**config.mk**
```make
export PLATFORM = ihp-sg13g2
export DESIGN_NAME = dmem_lsu
export DESIGN_NICKNAME = d
export VERILOG_FILES = /design/src/rtl/dmem_lsu_pkg.sv /design/src/rtl/dmem_byte_lane.sv /design/src/rtl/dmem_lsu.sv
export SDC_FILE = /design/constraint.sdc
export NUM_CORES = 1
export LEC_CHECK = 0
export BUFFER_PORTS_ARGS = -buffer_cell sg13g2_buf_2
export CORE_MARGIN = 25
export CORE_UTILIZATION = 47
export CTS_CLUSTER_DIAMETER = 60
export DETAILED_ROUTE_END_ITERATION = 7
export PLACE_DENSITY = 0.79
export SLEW_MARGIN = 20
export SYNTH_ARGS = -nofsm -noshare
export SYNTH_HDL_FRONTEND = slang
export SYNTH_SLANG_ARGS = --single-unit
```
**constraint.sdc**
```tcl
create_clock -name clock -period 0.9 [get_ports clock]
set_input_delay 0.09 -clock clock [delete_from_list [all_inputs] [get_ports clock]]
set_output_delay 0.09 -clock clock [all_outputs]
set_load 0.01 [all_outputs]
```
**src/rtl/dmem_lsu_pkg.sv**
```systemverilog
// Shared types and width helpers for the data-memory load/store unit.
package dmem_lsu_pkg;

    localparam int unsigned ByteBits = 8;

    typedef enum logic [2:0] {
        StIdle  = 3'd0,
        StLd    = 3'd1,
        StSt    = 3'd2,
        StRmwRd = 3'd3,
        StRmwWr = 3'd4,
        StErr   = 3'd5
    } lsu_state_e;

    // Number of address bits selecting a byte within a word.
    function automatic int unsigned lane_bits(input int unsigned word_width);
        return $clog2(word_width / ByteBits);
    endfunction

endpackage

```
**src/rtl/dmem_byte_lane.sv**
```systemverilog
// Byte-lane extract with sign/zero extension, and byte-lane merge into a word.
module dmem_byte_lane
    import dmem_lsu_pkg::*;
#(
    parameter int unsigned WORD_WIDTH = 16,
    parameter int unsigned LANE_BITS  = lane_bits(WORD_WIDTH)
) (
    input  logic [WORD_WIDTH-1:0] word_i,
    input  logic [LANE_BITS-1:0]  lane_i,
    input  logic [ByteBits-1:0]   wbyte_i,
    input  logic                  signed_i,
    output logic [WORD_WIDTH-1:0] ext_o,
    output logic [WORD_WIDTH-1:0] merged_o
);

    logic [ByteBits-1:0] lane_byte;

    always_comb begin
        lane_byte = word_i[{lane_i, 3'b000} +: ByteBits];
        ext_o     = {{(WORD_WIDTH - ByteBits){signed_i & lane_byte[ByteBits-1]}}, lane_byte};
    end

    always_comb begin
        merged_o = word_i;
        merged_o[{lane_i, 3'b000} +: ByteBits] = wbyte_i;
    end

endmodule

```
**src/rtl/dmem_lsu.sv**
```systemverilog
// Load/store unit bridging the core memory stage to a sync-read-address / sync-write
// data memory; byte stores use read-modify-write, misaligned word accesses error out.
module dmem_lsu
    import dmem_lsu_pkg::*;
#(
    parameter int unsigned WORD_WIDTH = 16,
    parameter int unsigned ADDR_WIDTH = 12
) (
    input  logic                  clock,
    input  logic                  reset_n,
    input  logic                  in_req_valid,
    output logic                  out_req_ready,
    input  logic                  in_req_we,
    input  logic                  in_req_byte,
    input  logic                  in_req_signed,
    input  logic [ADDR_WIDTH-1:0] in_req_addr,
    input  logic [WORD_WIDTH-1:0] in_req_wdata,
    output logic                  out_resp_valid,
    output logic [WORD_WIDTH-1:0] out_resp_data,
    output logic                  out_resp_err,
    output logic [ADDR_WIDTH-1:0] out_mem_addr_rd,
    output logic [ADDR_WIDTH-1:0] out_mem_addr_wr,
    output logic [WORD_WIDTH-1:0] out_mem_word,
    output logic                  out_mem_write_en,
    input  logic [WORD_WIDTH-1:0] in_mem_word
);

    localparam int unsigned LaneBits = lane_bits(WORD_WIDTH);

    lsu_state_e            state_q, state_d;
    logic [ADDR_WIDTH-1:0] addr_q, addr_d;
    logic [ByteBits-1:0]   wbyte_q, wbyte_d;
    logic                  byte_q, byte_d;
    logic                  signed_q, signed_d;
    logic                  resp_valid_q, resp_valid_d;
    logic                  resp_err_q, resp_err_d;
    logic [WORD_WIDTH-1:0] resp_data_q, resp_data_d;
    logic                  mem_we_q, mem_we_d;
    logic [ADDR_WIDTH-1:0] mem_addr_wr_q, mem_addr_wr_d;
    logic [WORD_WIDTH-1:0] mem_word_q, mem_word_d;

    logic                  idle_like;
    logic                  accept;
    logic                  misaligned;
    logic [WORD_WIDTH-1:0] lane_ext;
    logic [WORD_WIDTH-1:0] lane_merged;

    // ERR lasts one cycle but already counts as idle so the core can issue in C1.
    assign idle_like  = (state_q == StIdle) || (state_q == StErr);
    assign accept     = in_req_valid & idle_like;
    assign misaligned = ~in_req_byte & (|in_req_addr[LaneBits-1:0]);

    assign out_req_ready    = idle_like;
    assign out_mem_addr_rd  = idle_like ? in_req_addr : addr_q;
    assign out_resp_valid   = resp_valid_q;
    assign out_resp_err     = resp_err_q;
    assign out_resp_data    = resp_data_q;
    assign out_mem_write_en = mem_we_q;
    assign out_mem_addr_wr  = mem_addr_wr_q;
    assign out_mem_word     = mem_word_q;

    dmem_byte_lane #(
        .WORD_WIDTH (WORD_WIDTH),
        .LANE_BITS  (LaneBits)
    ) u_byte_lane (
        .word_i   (in_mem_word),
        .lane_i   (addr_q[LaneBits-1:0]),
        .wbyte_i  (wbyte_q),
        .signed_i (signed_q),
        .ext_o    (lane_ext),
        .merged_o (lane_merged)
    );

    always_comb begin
        state_d       = state_q;
        addr_d        = addr_q;
        wbyte_d       = wbyte_q;
        byte_d        = byte_q;
        signed_d      = signed_q;
        resp_valid_d  = 1'b0;
        resp_err_d    = 1'b0;
        resp_data_d   = '0;
        mem_we_d      = 1'b0;
        mem_addr_wr_d = mem_addr_wr_q;
        mem_word_d    = mem_word_q;

        unique case (state_q)
            StIdle, StErr: begin
                state_d = StIdle;
                if (accept) begin
                    addr_d   = in_req_addr;
                    wbyte_d  = in_req_wdata[ByteBits-1:0];
                    byte_d   = in_req_byte;
                    signed_d = in_req_signed;
                    if (misaligned) begin
                        state_d      = StErr;
                        resp_valid_d = 1'b1;
                        resp_err_d   = 1'b1;
                    end else if (!in_req_we) begin
                        state_d = StLd;
                    end else if (!in_req_byte) begin
                        state_d       = StSt;
                        mem_we_d      = 1'b1;
                        mem_addr_wr_d = {in_req_addr[ADDR_WIDTH-1:LaneBits], {LaneBits{1'b0}}};
                        mem_word_d    = in_req_wdata;
                    end else begin
                        state_d = StRmwRd;
                    end
                end
            end
            StLd: begin
                state_d      = StIdle;
                resp_valid_d = 1'b1;
                resp_data_d  = byte_q ? lane_ext : in_mem_word;
            end
            StSt: begin
                state_d      = StIdle;
                resp_valid_d = 1'b1;
            end
            StRmwRd: begin
                state_d       = StRmwWr;
                mem_we_d      = 1'b1;
                mem_addr_wr_d = {addr_q[ADDR_WIDTH-1:LaneBits], {LaneBits{1'b0}}};
                mem_word_d    = lane_merged;
            end
            StRmwWr: begin
                state_d      = StIdle;
                resp_valid_d = 1'b1;
            end
            default: state_d = StIdle;
        endcase
    end

    always_ff @(posedge clock or negedge reset_n) begin
        if (!reset_n) begin
            state_q       <= StIdle;
            addr_q        <= '0;
            wbyte_q       <= '0;
            byte_q        <= 1'b0;
            signed_q      <= 1'b0;
            resp_valid_q  <= 1'b0;
            resp_err_q    <= 1'b0;
            resp_data_q   <= '0;
            mem_we_q      <= 1'b0;
            mem_addr_wr_q <= '0;
            mem_word_q    <= '0;
        end else begin
            state_q       <= state_d;
            addr_q        <= addr_d;
            wbyte_q       <= wbyte_d;
            byte_q        <= byte_d;
            signed_q      <= signed_d;
            resp_valid_q  <= resp_valid_d;
            resp_err_q    <= resp_err_d;
            resp_data_q   <= resp_data_d;
            mem_we_q      <= mem_we_d;
            mem_addr_wr_q <= mem_addr_wr_d;
            mem_word_q    <= mem_word_d;
        end
    end

endmodule

```
==> metrics.md, run 1 <==
| Metric | Value |
|---|---|
| Status | complete, but fails checks |
| Violated checks | fanout limit, setup timing |
| # port buffers | around 110 |
| Final core utilization | approximately three quarters |
| Sum of buffers and inverters on the critical path | 3 |
| Slew Viols, Final | 0 |
| Starting density of the core | between 40% and 50% |
| Metal4 WL | about 610 um |
| CP peak stage delay | approximately 0.19 ns |
| Crit start category | flop |
| Syn Inst Count | approximately 340 |
| Starting DRT DRC Count | 230 |
| Worst Path Max Fanout | 5 |
| CTS Sinks | 71 |
| Synth area leaders | dfrbpq_1 56%, nand2_1 6.9%, mux2_1 6.8%, a21oi_1 5.2%, a22oi_1 4.9% |
| Ant diodes | 0 |
| Routability congestion estimate | 0.583 |
| Drt first pass iters | 4 |
| Drt wl/cell | approximately 29 um |
| I/O Pins | between 100 and 150 |
| Worst IR drop on VDD | 0.0133 V |
| Slew headroom | between 90% and 100% |
| Unique masters post-synth | 25 |
| Dpl cells | 485 |
| Fin cells | 583 |
| Syn Nets | about 390 |
| RSZ-0062 raised after global routing | true |
| Core area | ~12,000 sq um |
| GR Util Metal4 | less than 1% |
| Metal3 Use GR | 12.3% |
| Leak | between 200 and 300 nW |
| PD cells | around 1200 nW/um^2 |
| Metal3 Wirelength | around 7100 um |
| Largest delay share family, worst path | buffers and inverters |
| Netlist Area Pre-Place | between 6000 and 7000 sq um |
| GRT Residual Overflow | 0 |
| Most used cell, CP | buf_2 |
| Worst Tran Pin Value | ~0.24 ns |
| Die H | about 160 um |
| Period utilisation layout | 146% |
| Cell breakdown of the critical path | xnor2_1, nor2b_2, buf_2, buf_8, mux2_1, buf_2 |
| Worst-path clk slew | around 0.030 ns |
| Seq/Total Area, Yosys | a little under three fifths |
| Post-synthesis average cell area | between 15 and 20 sq um |
| Metal2 Wirelength | between 9000 and 10,000 um |
| Layout area overhead | 54.7% |
| Post-route ant nets | 0 |
| Pre-CTS setup slack | -0.105 ns |
| Fin Hold WS | 0.0493 ns |
| # DRC | 0 |
| Max frequency | between 0.7 and 0.8 GHz |
| Critical path arrival | 1.23 ns |
| Fin Setup TNS | -11.47 ns |
| Area leader, netlist | dfrbpq_1 |
| Crit path time final | around 1.3 ns |
| Placement Rows | 29 |
| Routed vias | about 3,400 |
| Endpoint class of the critical path | primary output |
| Final hold viol count | 0 |
| Die area | between 20,000 and 30,000 sq um |
| Final setup violation count | 69 |
| Nets | 620 |
| Hold Crit Class | input pin to flop |
| Worst-Skew Late Latency | approximately 0.34 ns |
| Share of layout cells above drive strength 1 | just under 40% |
| CTS tree | done |
| Vias/cell | around 5.8 |
| Inserted Clock Buffers | 17 |
| Max-fanout violation count | 1 |
| Crit path kind | flop to primary output |
| Slowest CP cell | dfrbpq_2 |
| H-tree depth | 4 |
| Metal2 usage in global routing | about 23% |
| Top Usage Layer GRT | Metal2 |
| Yosys warns | 1 |
| Global-route wire length before repair | 24,800 um |
| Synth Register Bits | 71 |
| Hpwl dp | roughly 12,000 um |
| Skew final | between 0.005 and 0.006 ns |
| Overall global routing resource usage | 8.42% |
| Setup ws final | -0.418 ns |
| Required @ worst endpoint | around 0.81 ns |
| Final wirelength | ~17,000 um |
| Max Root-Sink Buffers | 2 |
| Top-area cell type share of the netlist area | 56.4% |
| CTS root buf | buf_4 |
| Number of global-route vias before repair | about 3,400 |
| Initial antenna violation count | 0 |
| Die W | approximately 160 um |
| N_taps | 0 |
| Max-Cap Viols | 0 |
| Largest net degree at the start of global routing | 17 |
## power by group
group / switching [W] / internal [W] / total (W)
combinational: 0.00153 / 0.00174 / 0.00327
clock: 0.000923 / 0.00144 / 0.00237
sequential: 0.000374 / 0.00563 / 0.00600
## placed cells by master (no fill, tap or decap)
cell             n
nand4_1          1
buf_16           5
buf_1           43
nand2_1         50
and2_1           1
nor2_1           3
a22oi_1         28
nand2_2         10
a21oi_2         37
nand3_1          1
and4_1           1
inv_1           21
nand2b_1        24
o21ai_1         31
buf_4            9
nand3b_1         1
xnor2_1          1
a21oi_1          7
buf_2          120
dfrbpq_1        69
nand2b_2         1
dlygate4sd3_1   47
inv_2            1
dfrbpq_2         2
buf_8           40
and2_2           1
mux2_1          23
tielo            1
nor2b_2          3
or2_2            1
## layout make-up
class,count,area (sq um)
Inverter,13,72.6
Tie cell,1,7.26
Fill cell,499,2930
Sequential cell,71,3480
Clock buffer,23,435
Multi-Input combinational cell,225,2460
Timing Repair Buffer,241,3030
Clock inverter,9,49.0
## what timing repair did
item | 4_1_cts | 5_1_grt
hold buffers | 46 | 1
endpoints found under the setup margin | 66 | 83
setup buffers | 10 | 13
endpoints found under the hold margin | 68 | 3
resized for setup | 56 | 16
pin swaps | 36 | 9
## kinds of logic after synthesis
logic type | count (synthesis) | synth area share, %
flops | 71 | 56.4
xor+xnor | 1 | 0.235
compound gates | 103 | 16.8
mux | 23 | 6.77
simple gates | 98 | 12.8
buf+inv | 39 | 6.86
other cells | 1 | 0.118
## path summary, 6_finish.rpt
path	end	depth (start not counted)	slack [ns]	start
min in group asynchronous	out_mem_addr_wr[2]	2	0.40	reset_n
worst min-delay path	byte_q	3	0.05	in_req_byte
worst max-delay path	out_mem_addr_rd[0]	6	-0.42	state_q[0]
max in group asynchronous	wbyte_q[5]	4	0.21	reset_n
worst max register to register	out_mem_word[6]	7	-0.18	state_q[0]
worst min register to register	out_mem_addr_wr[10]	2	0.29	out_mem_addr_wr[10]
## worst min-delay path, cell delays in order
cell	delay [ns]
buf_2	0.06
buf_1	0.08
mux2_1	0.12
## metrics by stage
stage / instance area (sq um) / total power [W]
after floorplan: 6180 / 0.00734
after global placement: 7660 / 0.00869
after detailed placement: 7660 / 0.00880
after CTS: 9340 / 0.0115
after global routing: 9540 / 0.0122
final: 9540 / 0.0116
## Yosys cell counts
library cell	instances
inv_1	13
a21oi_1	35
or2_2	1
buf_1	10
xnor2_1	1
nor2_1	3
a21oi_2	9
o21ai_1	31
buf_4	6
nand3b_1	1
nand2_2	1
and4_1	1
nand2b_1	25
buf_8	2
buf_2	6
tielo	1
dfrbpq_1	71
mux2_1	23
and2_1	2
nand4_1	1
nand3_1	1
nor2b_1	3
a22oi_1	28
nand2_1	59
buf_16	2
## registers in the layout (all words and copies together), names as in the netlist
signal,flops
out_mem_word,16
out_resp_data,16
addr_q,12
out_mem_addr_wr,11
wbyte_q,8
state_q,3
byte_q,1
out_mem_write_en,1
out_resp_err,1
out_resp_valid,1
signed_q,1
## routing by layer
metal | share of wire, % | vias up
Metal1 | - | 1695
Metal3 | 42 | 109
Metal4 | 3.6 | 0
Metal5 | 0 | -
Metal2 | 55 | 1581
Power figures use the tool's default switching activity.
==> run 2: changes to the inputs <==
==> constraint.sdc (replaced) <==
create_clock -name clock -period 0.9 [get_ports clock]
set_input_delay 0.09 -clock clock [delete_from_list [all_inputs] [get_ports clock]]
set_output_delay 0.09 -clock clock [all_outputs]
set_load 0.005 [all_outputs]
==> run 2 against run 1 <==
Compared with the run above: the flow still finishes with violations (fanout limit, setup timing); cell area is 3.3% lower; sequential share of layout area is 1.3 points higher; worst setup slack improved by 0.044 ns; wire length fell by 4.6%; maximum frequency is 3.4% higher; total power decreased by 2.9%; register-to-register slack improved by 0.03 ns; clock skew shrank 0.0016 ns; via count down 2.7%; hold slack worse by 0.026 ns; die area did not move; global-route usage is 0.30 points lower; largest power group unchanged.
==> metrics.md, run 2 (synthesis results as in run 1) <==
| Metric | Value |
|---|---|
| Leak | 294 nW |
| Starting density of the core | 49.4% |
| Pre-CTS setup slack | -0.121 ns |
| Fin Hold WS | roughly 0.023 ns |
| Crit path kind | flop to primary output |
| Dpl cells | 490 |
| # DRC | 0 |
| Endpoint class of the critical path | primary output |
| Critical path arrival | 1.18 ns |
| Worst-path clk slew | 0.03 ns |
| CP peak stage delay | ~0.19 ns |
| Slew headroom | 91.4% |
| GRT Residual Overflow | 0 |
| Violated checks | fanout limit, setup timing |
| Worst-Skew Late Latency | around 0.33 ns |
| Max-Cap Viols | 0 |
| Slew Viols, Final | 0 |
| Initial antenna violation count | 0 |
| Net Sw Frac | ~23% |
| H-tree depth | 4 |
| Commonest non-fill, non-tap cell in the layout | buf_2 |
| Status | complete, but fails checks |
| Global-route wire length before repair | 23,900 um |
| Required @ worst endpoint | roughly 0.81 ns |
| Ant diodes | 0 |
| Clock group share of total power | 20.7% |
| Hold Crit Class | input pin to flop |
| Vias/cell | between 5 and 6 |
| Hold Path Stages | 4 |
| Routed vias | about 3,300 |
| Crit path time final | between 1 and 1.5 ns |
| Combinational power share | between 20% and 30% |
| Die H | 165 um |
| Max-fanout violation count | 1 |
| Sequential share of power | between 50 and 60% |
| Die W | 165 um |
| Final setup violation count | 64 |
| Setup ws final | -0.374 ns |
| Internal | 0.00872 W |
| Final wirelength | about 16,000 um |
| Core area | ~12,000 sq um |
| Crit start category | flop |
| Number of global-route vias before repair | between 3,000 and 4,000 |
| Drt wl/cell | about 28 um |
| Placement Rows | 29 |
| Starting DRT DRC Count | between 200 and 250 |
| Share of layout cells above drive strength 1 | 34.4% |
| CTS Sinks | about 70 |
| N_taps | 0 |
| RSZ-0062 raised after global routing | true |
| Worst Path Max Fanout | 5 |
| PD cells | approximately 1200 nW/um^2 |
| Worst IR drop on VDD | 0.0140 V |
| Cell breakdown of the critical path | xnor2_1, nor2b_2, buf_8, buf_16, nand2_2, o21ai_1, buf_2 |
| Layout area overhead | 49.6% |
| Nets | 613 |
| CTS tree | done |
| Reg2Reg Depth | 7 |
| PnR Total Power | 0.0113 W |
| Max frequency | roughly 0.8 GHz |
| Routability congestion estimate | slightly below 0.6 |
| Skew final | 0.00381 ns |
| Slowest CP cell | dfrbpq_2 |
| Most frequent cells in the layout | 121 x buf_2, 69 x dfrbpq_1, 50 x nand2_1, 46 x dlygate4sd3_1, 45 x buf_1 |
| Fin cells | roughly 580 |
| Overall global routing resource usage | 8.12% |
| Net switching power | 0.00258 W |
| Final hold viol count | 0 |
| Worst Tran Pin Value | 0.216 ns |
| Die area | around 27,000 sq um |
| # port buffers | around 110 |
| Post-route ant nets | 0 |
| Number of fillers in the final layout | roughly 540 |
| Hpwl dp | 11,800 um |
| CTS root buf | buf_4 |
| I/O Pins | 110 |
| Inserted Clock Buffers | 17 |
| Period utilisation layout | 142% |
| Drt first pass iters | 6 |
| Max Root-Sink Buffers | 2 |
| Largest net degree at the start of global routing | 17 |
run 2: cell types whose count changed in the layout (fill, tap and decap cells not counted), sizes merged:
cell / delta
buf: -6
dlygate4sd3: -1
run 2: final cells by class:
cell class	instances	area, sq um	area share [%]
clock inverter	9	49.0	0.531
clock buffer	23	435	4.72
multi-input combinational	225	2340	25.4
timing repair buffer	234	2840	30.8
sequential	71	3480	37.8
inverter	13	70.8	0.767
tie	1	7.26	0.0787
run 2: path summary, 6_finish.rpt:
path / slack, ns / end / startpoint
min in group asynchronous: 0.35 / addr_q[4] / reset_n
max in group asynchronous: 0.17 / addr_q[1] / reset_n
setup / recovery: -0.37 / out_mem_addr_rd[2] / state_q[0]
hold / removal: 0.02 / out_resp_err / in_req_valid
setup reg to reg: -0.15 / out_mem_addr_wr[9] / state_q[0]
hold reg to reg: 0.30 / out_mem_addr_wr[3] / out_mem_addr_wr[3]
run 2: metal layers:
layer | vias up | wire length [um] | global-route usage (%) | part of all wire [%]
Metal4 | 0 | 548 | 0 | 3.4
Metal1 | 1685 | - | - | -
Metal5 | - | 0 | 0 | 0
Metal3 | 91 | 6930 | 12.2 | 43
Metal2 | 1518 | 8650 | 21.3 | 54
run 2: worst max-delay path: cells and delay by family (launching register included):
kind,cells,cell delay [ns]
buf+inv,3,0.31
simple gates,2,0.20
flops,1,0.19
xor+xnor,1,0.10
compound gates,1,0.05
run 2: metrics by stage:
step | TNS (ns) | utilization, % | instance area (sq um)
after floorplan | -0.264 | - | 6180
final | -8.87 | 73.9 | 9220
after global routing | -15.68 | 73.9 | 9220
after global placement | -2.39 | 61.7 | 7690
after detailed placement | -3.60 | 61.7 | 7690
after CTS | -8.53 | 73.0 | 9100
run 2: timing repair:
| item | 4_1_cts | 5_1_grt |
|---|---|---|
| gates resized for setup | 18 | 16 |
| endpoints found under the hold margin | 66 | 0 |
| setup buffers | 4 | 5 |
| hold buffers | 46 | 0 |
| endpoints found under the setup margin | 49 | 82 |
| pin swaps | 5 | 2 |
run 2: power groups by stage:
stage	Sequential, W	Clock (W)	Combinational (W)
after floorplan	0.00594	0	0.00124
after CTS	0.00599	0.00236	0.00288
after global routing	0.00607	0.00251	0.00325
after detailed placement	0.00602	0	0.00261
final	0.00599	0.00234	0.00297
after global placement	0.00600	0	0.00253
